File: config.mk
export PLATFORM = asap7
export DESIGN_NAME = bitwise_lu
export DESIGN_NICKNAME = d
export VERILOG_FILES = /design/src/rtl/bitwise_lu.sv
export SDC_FILE = /design/constraint.sdc
export NUM_CORES = 1
export LEC_CHECK = 0
export BUFFER_PORTS_ARGS = -buffer_cell BUFx3_ASAP7_75t_R
export CAP_MARGIN = 40
export CORE_AREA = 1 1 9.5 9.7
export CORNER = WC
export CTS_BUF_LIST = BUFx2_ASAP7_75t_R
export DETAILED_ROUTE_END_ITERATION = 10
export DIE_AREA = 0 0 10.5 10.7
export HOLD_SLACK_MARGIN = 8.0
export PLACE_DENSITY = 0.78
export SLEW_MARGIN = 5
export SYNTH_ARGS = -nofsm -noshare
export SYNTH_HDL_FRONTEND = slang
export SYNTH_SLANG_ARGS = --single-unit
File: constraint.sdc
# times in ps, capacitances in fF
create_clock -name clk -period 600 [get_ports clk]
set_input_delay 0 -clock clk [delete_from_list [all_inputs] [get_ports clk]]
set_output_delay 0 -clock clk [all_outputs]
set_load 1 [all_outputs]
File: src/rtl/bitwise_lu.sv
// bitwise_lu: pipelined eight-operation bitwise logic unit with valid/ready handshakes,
// zero flag and output transfer counter.
module bitwise_lu #(
    parameter int WIDTH  = 8,
    parameter int STAGES = 2
) (
    input  logic             clk,
    input  logic             rst,
    input  logic             in_valid,
    output logic             in_ready,
    input  logic [WIDTH-1:0] a,
    input  logic [WIDTH-1:0] b,
    input  logic [2:0]       op,
    output logic             out_valid,
    input  logic             out_ready,
    output logic [WIDTH-1:0] y,
    output logic             zero,
    output logic [15:0]      out_count
);
    logic [STAGES-1:0] r_v;
    logic [STAGES-1:0] r_z;
    logic [WIDTH-1:0]  r_d [STAGES];
    logic [15:0]       r_cnt;
    logic [STAGES-1:0] w_rdy;
    logic [STAGES-1:0] w_uv;
    logic [STAGES-1:0] w_uz;
    logic [WIDTH-1:0]  w_ud [STAGES];
    logic [WIDTH-1:0]  w_res;

    always_comb begin
        case (op)
            3'd0:    w_res = ~a;
            3'd1:    w_res = a & b;
            3'd2:    w_res = a | b;
            3'd3:    w_res = a ^ b;
            3'd4:    w_res = ~(a & b);
            3'd5:    w_res = ~(a | b);
            3'd6:    w_res = ~(a ^ b);
            default: w_res = a;
        endcase
    end

    // A stage may load whenever the consumer takes data or any stage from here down is empty.
    for (genvar i = 0; i < STAGES; i++) begin : g_st
        assign w_rdy[i] = out_ready | ~&r_v[STAGES-1:i];
        if (i == 0) begin : g_in
            assign w_uv[0] = in_valid;
            assign w_ud[0] = w_res;
            assign w_uz[0] = ~|w_res;
        end else begin : g_mv
            assign w_uv[i] = r_v[i-1];
            assign w_ud[i] = r_d[i-1];
            assign w_uz[i] = r_z[i-1];
        end
        always_ff @(posedge clk) begin
            if (rst) begin
                r_v[i] <= 1'b0;
                r_d[i] <= '0;
                r_z[i] <= 1'b1;
            end else if (w_rdy[i]) begin
                r_v[i] <= w_uv[i];
                if (w_uv[i]) begin
                    r_d[i] <= w_ud[i];
                    r_z[i] <= w_uz[i];
                end
            end
        end
    end

    always_ff @(posedge clk) begin
        if (rst)
            r_cnt <= '0;
        else
            r_cnt <= r_cnt + 16'(out_valid & out_ready);
    end

    assign in_ready  = w_rdy[0] & ~rst;
    assign out_valid = r_v[STAGES-1];
    assign y         = r_d[STAGES-1];
    assign zero      = r_z[STAGES-1];
    assign out_count = r_cnt;
endmodule

# [After elaboration in Yosys (flattened, before gate mapping)]
# Memories as Yosys holds them, arrays and structs flattened.
# Cells that the tools add are included.
[op_classes] add_sub_neg=1 n_eq_ne=6 n_bitwise=14 reduce_logical=8 muxes=13
[ops] operator="one-hot mux 8 bit (7 select lines)" count=1
[ops] operator="NOT 8 bit" count=4
[ops] operator="adder 16 x 1 -> 16 bit" count=1
[ops] operator="2-to-1 mux 8 bit" count=2
[ops] operator="2-to-1 mux 1 bit" count=10
[ops] operator="equality test 3 bit (second input constant)" count=3
[ops] operator="AND 8 bit" count=1
[ops] operator="bitwise OR 8 bit" count=1
[ops] operator="OR reduction 8 bit" count=1
[ops] operator="bitwise XOR 8 bit" count=1
[ops] operator="equality test 3 x 2 -> 1 bit (second input constant)" count=2
[ops] operator="AND reduction 2 bit" count=3
[ops] operator="bitwise OR 1 bit" count=4
[ops] operator="equality test 3 x 1 -> 1 bit (second input constant)" count=1
[ops] operator="zero test 1 bit" count=3
[ops] operator="zero test 3 bit" count=1
[ops] operator="AND 1 bit" count=2
[ops] operator="NOT 1 bit" count=1
[word_totals] inputBits=23 reg_bits=20 n_memories=1 ram_bits=16
[memory_table] memory="r_d" words=2 word_bits=8 rd=2 rd_ports_with_merged_regs=0 write_ports=2 line="22" source="logic [WIDTH-1:0] r_d [STAGES];"

# [Logic depth before layout (Yosys ltp)]
# Gate-level depths: netlist (run 1).
[logic_depth] ltp_word=7 depth_mapped=9 mapped_depth_nobuf=7

# [Worst setup path after synthesis (run 1)]
# OpenSTA, ideal clock, no wires.
[synth_path] kind="reg-to-reg" start="register r_cnt[2] (netlist: out_count[2])" end="register r_cnt[12] (netlist: out_count[12])" required_time_ps=570.3 path_slack_ps=149.8 path_stages_with_launch=7 t_arrival_ps=420.5 path_buffers=0 setup_ps=29.7 period_less_slack_ps=450.2 cell_sequence="DFFHQNx1 OR5x1 OR3x1 OR2x2 OR3x1 OAI21x1 AND3x2"
[synth_via] elab_chain_len=1
[synth_rtl] item="start, declared" line="23" source="logic [15:0] r_cnt;"
[synth_rtl] item="start signal, assigned" line="74" source="r_cnt <= r_cnt + 16'(out_valid & out_ready);"
[synth_rtl] item="adder 16 x 1 -> 16 bit" line="74"
# Every way passes these cells.
# A chain may end at the register's enable or synchronous reset.

# [Worst setup path in the final report (run 1)]
[layout_path] start="register r_v[1] (netlist: out_valid)" end="register r_cnt[12] (netlist: out_count[12])"
[layout_via] elab_chain_len=2
[layout_rtl] item="start, declared" line="20" source="logic [STAGES-1:0] r_v;"
[layout_rtl] item="start signal, assigned by index" line="61" source="r_v[i] <= w_uv[i];"
[layout_rtl] item="AND 1 bit" line="74"
[layout_rtl] item="adder 16 x 1 -> 16 bit" line="74"
# Every way passes these cells.

==> results of run 1 <==
routing by layer:
metal / vias up / wire (um)
M2: 1243 / 204
M3: 96 / 258
M1: 994 / -
M6: 0 / 0
M5: 0 / 31
M7: - / 0
M4: 29 / 34
power groups by stage:
stage	clock (W)	sequential (W)	combinational (W)
after global routing	0.0000287	0.0000588	0.0000236
after detailed placement	0	0.0000611	0.0000213
after CTS	0.0000269	0.0000587	0.0000222
final	0.0000267	0.0000587	0.0000223
after floorplan	0	0.0000611	0.0000163
after global placement	0	0.0000611	0.0000211
state kept, by name, summed over array words and instances (netlist names):
name       cells
r_d           16
zero           1
r_v            1
out_count     16
out_valid      1
r_z            1
layout by cell type, fill, tap and decap left out, types with 8 or more instances in the layout:
master,n
AND2x2,8
AND3x1,12
AND4x1,8
AO221x1,16
AO22x1,8
AO32x1,8
BUFx2,18
BUFx3,49
DFFHQNx1,36
INVx1,50
NOR2x1,14
OA211x2,12
OAI21x1,9
OR3x1,12
stage by stage:
step                total power, W  std cells
floorplan                0.0000773        255
global placement         0.0000822        349
detailed placement       0.0000824        349
CTS                       0.000108        367
global route              0.000111        368
finish                    0.000108        368
Yosys cell counts:
library cell / instances / area share, %
BUFx2: 14 / 3.3
BUFx3: 1 / 0.28
INVx5: 1 / 0.33
XNOR2x1: 2 / 1.1
AO32x1: 8 / 3.0
OR3x1: 12 / 3.4
AND4x1: 8 / 2.6
AND2x2: 8 / 2.2
AO22x1: 8 / 3.4
AO21x1: 5 / 1.4
AOI22x1: 2 / 0.93
AND2x4: 1 / 0.47
BUFx12f: 1 / 0.84
OA211x2: 12 / 4.5
OR5x1: 2 / 0.74
DFFHQNx1: 36 / 34
BUFx6f: 1 / 0.47
NOR2x1: 14 / 3.9
OR2x2: 3 / 0.84
OA21x2: 5 / 1.6
AO221x1: 16 / 7.4
AND3x1: 12 / 3.4
OA31x2: 4 / 2.8
AND3x2: 1 / 0.33
OR4x1: 4 / 1.3
XNOR2x2: 6 / 3.1
NAND2x1: 7 / 2.0
AOI21x1: 2 / 0.74
INVx1: 50 / 7.0
OAI21x1: 9 / 3.4
cell families (layout without fill, tap and decap cells):
group | count (synthesis) | after routing | synth area share [%]
flops | 36 | 36 | 33.5
compound gates | 71 | 71 | 29.1
xor+xnor | 8 | 8 | 4.19
buf+inv | 68 | 119 | 12.1
simple gates | 72 | 72 | 21.1
cell type report:
| class | count | area, um2 | share of cell area, % |
|---|---|---|---|
| clock buffers | 7 | 0.510 | 1.37 |
| repair buffers | 60 | 5.09 | 13.6 |
| multi-input cells | 151 | 17.0 | 45.7 |
| flip-flops and latches | 36 | 10.5 | 28.2 |
| clock inverters | 1 | 0.0583 | 0.156 |
| well taps | 62 | 1.81 | 4.85 |
| inverters | 51 | 2.29 | 6.14 |
how the worst min path moves through the flow:
| stage | end | slack, ps |
|---|---|---|
| global placement | r_v[0] | 25 |
| global route | r_d[0][3] | 16 |
| finish | r_d[0][6] | 16 |
| CTS | out_count[6] | 10 |
| detailed placement | r_v[0] | 26 |
| floorplan | r_v[0] | 27 |
worst max-delay path, delay by kind of cell, from the launching register on:
kind / cells / cell delay [ps]
simple gates: 5 / 323
flops: 1 / 108
compound gates: 1 / 24
==> summary.md, run 1 <==
| Metric | Value |
|---|---|
| CP max FO | 7 |
| Critical Path RT | 654 ps |
| First drt pass iteration count | 3 |
| Gpl congestion | 0.516 |
| DRC viols | 0 |
| Clock latency on the worst-skew pair | 76 ps |
| Number of global-route vias before repair | 2176 |
| Cts repair resizes | 0 |
| Clock tree buffer depth | 2 |
| Clock Root Buffer | BUFx2 |
| Vias | 2362 |
| Crit start category | flip-flop |
| Die area | 112 um2 |
| Fin area | 37.3 um2 |
| Average wire per standard cell | 1.44 um |
| Syn_nets | 278 |
| Slew Limit Fails | 0 |
| Hold_buf cts | 10 |
| Row count | 31 |
| Top cell by count, worst path | OR3x1 |
| Period utilisation layout | 79.6% |
| Peak supply drop | 692 uV |
| Cell Area, Synth | 31.3 um2 |
| Pre-CTS WS | 127 ps |
| Setup crit end kind | flip-flop |
| Hold Startpoint | b[6] |
| Fin crit period | 478 ps |
| Switching share of power | 26.7% |
| Syn Inst Count | 255 |
| Antenna-violating nets left | 0 |
| Max cap viols | 0 |
| First-pass GRT wire length | 889 um |
| R2R Path End | out_count[12] |
| Share of post-route cells with drive strength above 1 | 35.6% |
| Routed WL | 530 um |
| Clock slew at reported path FFs | 49 ps |
| Hold WS | 16.4 ps |
| CP max stage delay | 108 ps |
| Initial core utilization | 44.4% |
| Area grow syn2layout | 19.0% |
| Reg2reg start | out_valid |
| GRT Util Overall | 5.92% |
| Psw | 0.0000288 W |
| Crit Path Category | flip-flop to flip-flop |
| CP arrival | 532 ps |
| Slew HR | 34.3% |
| Count of final hold-check violations | 0 |
| CTS buffer count | 5 |
| Hold crit path type | primary input to flip-flop |
| Worst Setup EP | out_count[12] |
| PwrDens | 2890 nW/um2 |
| M3 Usage GRT | 11.6% |
| I/O Pins | 50 |
| Area after DPL | 35.9 um2 |
| Reg2Reg Setup Slack | 122 ps |
| Clk pwr share | 24.8% |
| F_max | 2.09 GHz |
| Post-CTS Setup Repair Bufs | 0 |
| Via density | 6.42 |
| M4 GRT Util | 1.88% |
| H-Tree Depth | 2 |
| DRT iter0 DRCs | 80 |
| Overflow after GRT | 0 |
| Ys Warns | 1 |
| Final setup TNS | 0 ps |
| Antenna Cells | 0 |
| RSZ-0062 raised after global routing | false |
| # clock sinks | 36 |
| R2R depth | 6 |
| Post-DP HPWL | 414 um |
| Mapped Avg Cell Area | 0.123 um2 |
| Crit-path cells | OR5x1 > OR3x1 > OR2x2 > OR3x1 > OAI21x1 > AND3x2 |
| Setup violators final | 0 |
| Setup WS post-layout | 122 ps |
| Seq cells post-synth | 36 |
| I/O Buffers | 49 |
| Largest net degree at the start of global routing | 29 |
| Sequential area share after synthesis | 33.5% |
| LEAKAGE | 471 nW |
| Die X | 10.5 um |
| Final core occ | 52.9% |
| Core area | 70.5 um2 |
| Die span in y | 10.7 um |
| Seq pwr share | 54.5% |
| Filler Cell Count | 380 |
| Status | completed |
| Hold Path Cell Cnt | 4 |
| CTS tree | built |
| Worst Skew | 6.59 ps |
| M2 Use GR | 12.5% |
| Gate power share | 20.7% |
| Critical path startpoint | out_valid |
| GR peak layer | M2 |
| Final nets | 328 |
| Count of cell types in the netlist | 30 |
| Worst slew pin tran | 210 ps |
| Worst path slowest cell | DFFHQNx1 |
| Power Internal | 0.0000784 W |
No activity file was read; power rests on OpenSTA's default activity.
==> run 2, diff against run 1 <==
PLACE_DENSITY = 0.81   (was 0.78)
clock period = 430 ps   (was 600 ps; I/O delays follow)
==> summary.md, run 2 (synthesis gave the netlist of run 1 again) <==
| Metric | Value |
|---|---|
| Status | completed |
| Total Power | 0.000150 W (+39%) |
| Worst slew pin tran | 127 ps (-83.4 ps) |
| F_max | 2.40 GHz (+15%) |
| GRT Util Overall | 6.19% (+0.27 points) |
| Period utilisation layout | 96.8% (+17 points) |
| RSZ-0062 raised after global routing | false |
| Setup crit end kind | flip-flop |
| Crit Path Category | flip-flop to flip-flop |
| First drt pass iteration count | 4 (+1) |
| Gpl congestion | 0.507 (-1.8%) |
| Peak supply drop | 862 uV (+25%) |
| CP max FO | 5 (-2) |
| Slew HR | 60.4% (+26 points) |
| Fin crit period | 416 ps (-61.5 ps) |
| Crit start category | flip-flop |
| Clock slew at reported path FFs | 51 ps (+2 ps) |
| I/O Buffers | 49 (unchanged) |
| Max cap viols | 0 (unchanged) |
| Detailed-routing wirelength on M2 | 213 um (+4.4%) |
| CTS buffer count | 5 (unchanged) |
| M3 Wirelength | 281 um (+8.9%) |
| Worst Skew | 9.62 ps (+3.03 ps) |
| Routed wl M4 | 41 um (+21%) |
| Antenna Cells | 0 (unchanged) |
| Clock latency on the worst-skew pair | 79 ps (+3 ps) |
| Final nets | 341 (+4.0%) |
| Routed WL | 563 um (+6.2%) |
| Area after DPL | 36.6 um2 (+1.9%) |
| Row count | 31 (unchanged) |
| Core area | 70.5 um2 (unchanged) |
| Crit-path cells | OR5x1 > OR3x1 > BUFx3 > OR4x1 > XNOR2x2 > AND2x2 |
| Most common cell after layout, fill and taps aside | BUFx3 |
| First-pass GRT wire length | 929 um (+4.5%) |
| Die span in y | 10.7 um (unchanged) |
| Most frequent cells in the layout | BUFx3 (51), INVx1 (50), DFFHQNx1 (36), BUFx2 (27), AO221x1 (16) |
| LEAKAGE | 489 nW (+3.9%) |
| Average wire per standard cell | 1.48 um (+2.6%) |
| Largest net degree at the start of global routing | 29 (unchanged) |
| CTS tree | built |
| Slew Limit Fails | 0 (unchanged) |
| Setup violators final | 0 (unchanged) |
| PwrDens | 3910 nW/um2 (+36%) |
| Area grow syn2layout | 22.0% |
| Vias | 2405 (+1.8%) |
| Die X | 10.5 um (unchanged) |
| Antenna-violating nets left | 0 (unchanged) |
| Count of final hold-check violations | 0 (unchanged) |
| Post-DP HPWL | 427 um (+3.1%) |
| Worst path slowest cell | DFFHQNx1 |
| Clock tree buffer depth | 2 (unchanged) |
| Critical Path RT | 491 ps (-163 ps) |
| # clock sinks | 36 (unchanged) |
| Share of post-route cells with drive strength above 1 | 38.2% (+2.6 points) |
| Fin area | 38.2 um2 (+2.5%) |
| Die area | 112 um2 (unchanged) |
| I/O Pins | 50 (unchanged) |
| Number of global-route vias before repair | 2270 (+4.3%) |
| Via density | 6.31 (-1.7%) |
| DRT iter0 DRCs | 55 (-31%) |
| CP max stage delay | 89 ps (-19 ps) |
| DRC viols | 0 (unchanged) |
| Hold crit path type | primary input to flip-flop |
| Overflow after GRT | 0 (unchanged) |
| Initial core utilization | 44.4% (unchanged) |
| Clock Root Buffer | BUFx2 |
| CP arrival | 477 ps (-55 ps) |
| H-Tree Depth | 2 (unchanged) |
## run 2: cell count changes in the layout (fill, tap and decap cells not counted), sizes merged
| cell | delta |
|---|---|
| BUF | +11 |
| INV | +2 |
## run 2: metrics by stage
| stage | cells | utilization, % | setup TNS (ps) | hold WS [ps] | worst slack (ps) |
|---|---|---|---|---|---|
| 6_report | 381 | 54.2 | 0 | 12.4 | 13.7 |
| 5_1_grt | 381 | 54.2 | 0 | 10.4 | 1.12 |
| 4_1_cts | 377 | 53.8 | 0 | 10.3 | 8.91 |
| 3_5_place_dp | 358 | 51.9 | 0 | 26.2 | 3.65 |
| 3_3_place_gp | 358 | 51.9 | 0 | 25.0 | 8.24 |
| 2_1_floorplan | 255 | - | -47.3 | 27.3 | -18.2 |
## run 2: repair_timing
item / 4_1_cts / 5_1_grt
endpoints found under the hold margin: 21 / 0
setup endpoints to repair: 0 / 3
hold buffers: 11 / 0
setup buffers: 0 / 4
gates resized for setup: 0 / 1
## run 2: metal layers
metal	up-vias	GRT usage (%)	part of all wire, %
M7	-	0	0
M6	0	0	0
M5	0	2.52	4.8
M4	28	2.16	7.3
M3	103	12.8	50
M2	1254	12.7	38
M1	1020	-	-
## run 2: worst max-delay path, delay by kind of cell (launching register included)
kind	cells	cell delay, ps
buf+inv	1	40
flops	1	89
simple gates	4	226
xor+xnor	1	45
## run 2: path summary, 6_finish.rpt
path	startpoint	endpoint	slack, ps	cells after the start
min reg2reg	zero	zero	80	1
max reg2reg	out_count[2]	out_count[8]	14	6
max	out_count[2]	out_count[8]	14	6
min	b[6]	r_d[0][6]	12	4
## run 2: area by class of cell
| class | instances | area (um2) |
|---|---|---|
| inverter | 51 | 2.29 |
| clock inverter | 3 | 0.175 |
| sequential | 36 | 10.5 |
| tap | 62 | 1.81 |
| multi-input combinational | 151 | 17.0 |
| clock buffer | 5 | 0.365 |
| fill | 369 | 32.3 |
| timing repair buffer | 73 | 6.07 |
## run 2: power by group
part           internal [W]  switching, W
combinational     0.0000159     0.0000155
clock             0.0000108     0.0000252
sequential        0.0000807    0.00000100
total              0.000107     0.0000418
==> run 3, diff against run 2 <==
PLACE_DENSITY = 0.78   (was 0.81)
clock period = 480 ps   (was 430 ps; I/O delays follow)
==> summary.md, run 3 (synthesis gave the netlist of run 1 again) <==
| Metric | Value |
|---|---|
| Slew HR | 37.0% (-23 points) |
| CP arrival | 505 ps (+28 ps) |
| PwrDens | 3550 nW/um2 (-9.3%) |
| First-pass GRT wire length | 889 um (-4.3%) |
| CP max FO | 5 (unchanged) |
| Most frequent cells in the layout | INVx1 (50), BUFx3 (49), DFFHQNx1 (36), BUFx2 (21), AO221x1 (16) |
| Peak supply drop | 900 uV (+4.4%) |
| DRT iter0 DRCs | 112 (+100%) |
| Die X | 10.5 um (unchanged) |
| DRC viols | 0 (unchanged) |
| Hold crit path type | primary input to flip-flop |
| Via density | 6.46 (+2.4%) |
| Cts repair resizes | 0 (unchanged) |
| First drt pass iteration count | 3 (-1) |
| Overflow after GRT | 0 (unchanged) |
| Critical Path RT | 537 ps (+46 ps) |
| Clock latency on the worst-skew pair | 79 ps (about the same) |
| GRT Util Overall | 5.89% (-0.31 points) |
| I/O Buffers | 49 (unchanged) |
| Die area | 112 um2 (unchanged) |
| Setup WS post-layout | 31.4 ps (+17.7 ps) |
| Fin crit period | 449 ps (+32.3 ps) |
| Largest net degree at the start of global routing | 29 (unchanged) |
| Reg2reg start | out_count[2] |
| R2R Path End | out_count[8] |
| Initial core utilization | 44.4% (unchanged) |
| Most common cell after layout, fill and taps aside | INVx1 |
| Final setup TNS | 0 ps (unchanged) |
| CP max stage delay | 104 ps (+14 ps) |
| Max cap viols | 0 (unchanged) |
| Hold WS | 17.5 ps (+5.07 ps) |
| Hold Path Cell Cnt | 4 (unchanged) |
| Reg2Reg Setup Slack | 31 ps (+18 ps) |
| Hold EP | r_d[0][6] |
| Count of final hold-check violations | 0 (unchanged) |
| CTS tree | built |
| Hold Startpoint | b[6] |
| Clock Root Buffer | BUFx2 |
| Gpl congestion | 0.514 (+1.5%) |
| Crit start category | flip-flop |
| Average wire per standard cell | 1.43 um (-2.9%) |
| Final nets | 333 (-2.3%) |
| Antenna Cells | 0 (unchanged) |
| H-Tree Depth | 2 (unchanged) |
| Clock slew at reported path FFs | 55 ps (+4 ps) |
| Slew Limit Fails | 0 (unchanged) |
| Total Power | 0.000134 W (-11%) |
| F_max | 2.23 GHz (-7.2%) |
| # clock sinks | 36 (unchanged) |
| Worst Skew | 8.02 ps (-1.60 ps) |
| Worst path slowest cell | DFFHQNx1 |
| Clock tree buffer depth | 2 (unchanged) |
| R2R depth | 6 (unchanged) |
| Filler Cell Count | 380 (+3.0%) |
| Routed WL | 535 um (-5.0%) |
| Antenna-violating nets left | 0 (unchanged) |
| Crit-path cells | OR5x1 > OR3x1 > BUFx2 > OR4x1 > XNOR2x2 > AND2x2 |
| Row count | 31 (unchanged) |
| RSZ-0062 raised after global routing | false |
| Final core occ | 53.3% (-0.87 points) |
| Setup violators final | 0 (unchanged) |
| I/O Pins | 50 (unchanged) |
| CTS buffer count | 5 (unchanged) |
| Number of global-route vias before repair | 2158 (-4.9%) |
| Die span in y | 10.7 um (unchanged) |
| Post-DP HPWL | 420 um (-1.5%) |
| Worst slew pin tran | 202 ps (+75.0 ps) |
| Period utilisation layout | 93.5% (-3.4 points) |
| Share of post-route cells with drive strength above 1 | 36.7% (-1.6 points) |
| Setup crit end kind | flip-flop |
| Area grow syn2layout | 20.1% |
| LEAKAGE | 477 nW (-2.6%) |
| Crit Path Category | flip-flop to flip-flop |
| Vias | 2410 (+0.21%) |
| Core area | 70.5 um2 (unchanged) |
| Pre-CTS WS | 38.4 ps (+34.7 ps) |
| Status | completed |
[run 3: cell count changes in the layout (fill, tap and decap cells not counted), sizes merged]
cell  before  now
BUF       78   70
[run 3: worst max path at each step]
| stage | from | to | slack, ps | depth (start not counted) |
|---|---|---|---|---|
| floorplan | out_count[2] | out_count[12] | 30 | 6 |
| global placement | op[0] | r_z[0] | 44 | 8 |
| detailed placement | op[0] | r_z[0] | 38 | 8 |
| CTS | out_count[2] | out_count[8] | 34 | 6 |
| global route | out_count[2] | out_count[8] | 24 | 6 |
| finish | out_count[2] | out_count[8] | 31 | 6 |
[run 3: per-layer routing]
metal  wire [um]  track usage, %
M6             0               0
M7             0               0
M5            25            2.83
M3           256            11.5
M4            41            1.80
M2           212            12.6
[run 3: repair_timing]
action / 4_1_cts / 5_1_grt
hold endpoints to repair: 15 / 0
setup buffers: 0 / 0
hold buffers: 11 / 0
[run 3: where the power goes]
part | internal [W] | switching, W | leakage (nW)
registers | 0.0000723 | 0.000000863 | 94.5
clock network | 0.00000965 | 0.0000224 | 6.84
logic | 0.0000141 | 0.0000139 | 375
total | 0.0000960 | 0.0000371 | 477
[run 3: worst max-delay path, delay by kind of cell (launching register included)]
kind	cells	cell delay (ps)
simple gates	4	233
xor+xnor	1	45
flops	1	104
buf+inv	1	44
[run 3: area by class of cell]
cell class / instances / area (um2) / share of cell area [%]
Inverter: 51 / 2.29 / 6.09
Clock inverter: 3 / 0.175 / 0.465
Sequential cell: 36 / 10.5 / 27.9
Tap cell: 62 / 1.81 / 4.81
Multi-Input combinational cell: 151 / 17.0 / 45.3
Clock buffer: 5 / 0.365 / 0.969
Timing Repair Buffer: 65 / 5.45 / 14.5
[run 3: stage by stage]
step           cells  instance area [um2]
6_report         373                 37.6
5_1_grt          373                 37.6
4_1_cts          373                 37.6
3_5_place_dp     354                 36.3
3_3_place_gp     354                 36.3
2_1_floorplan    255                 31.3
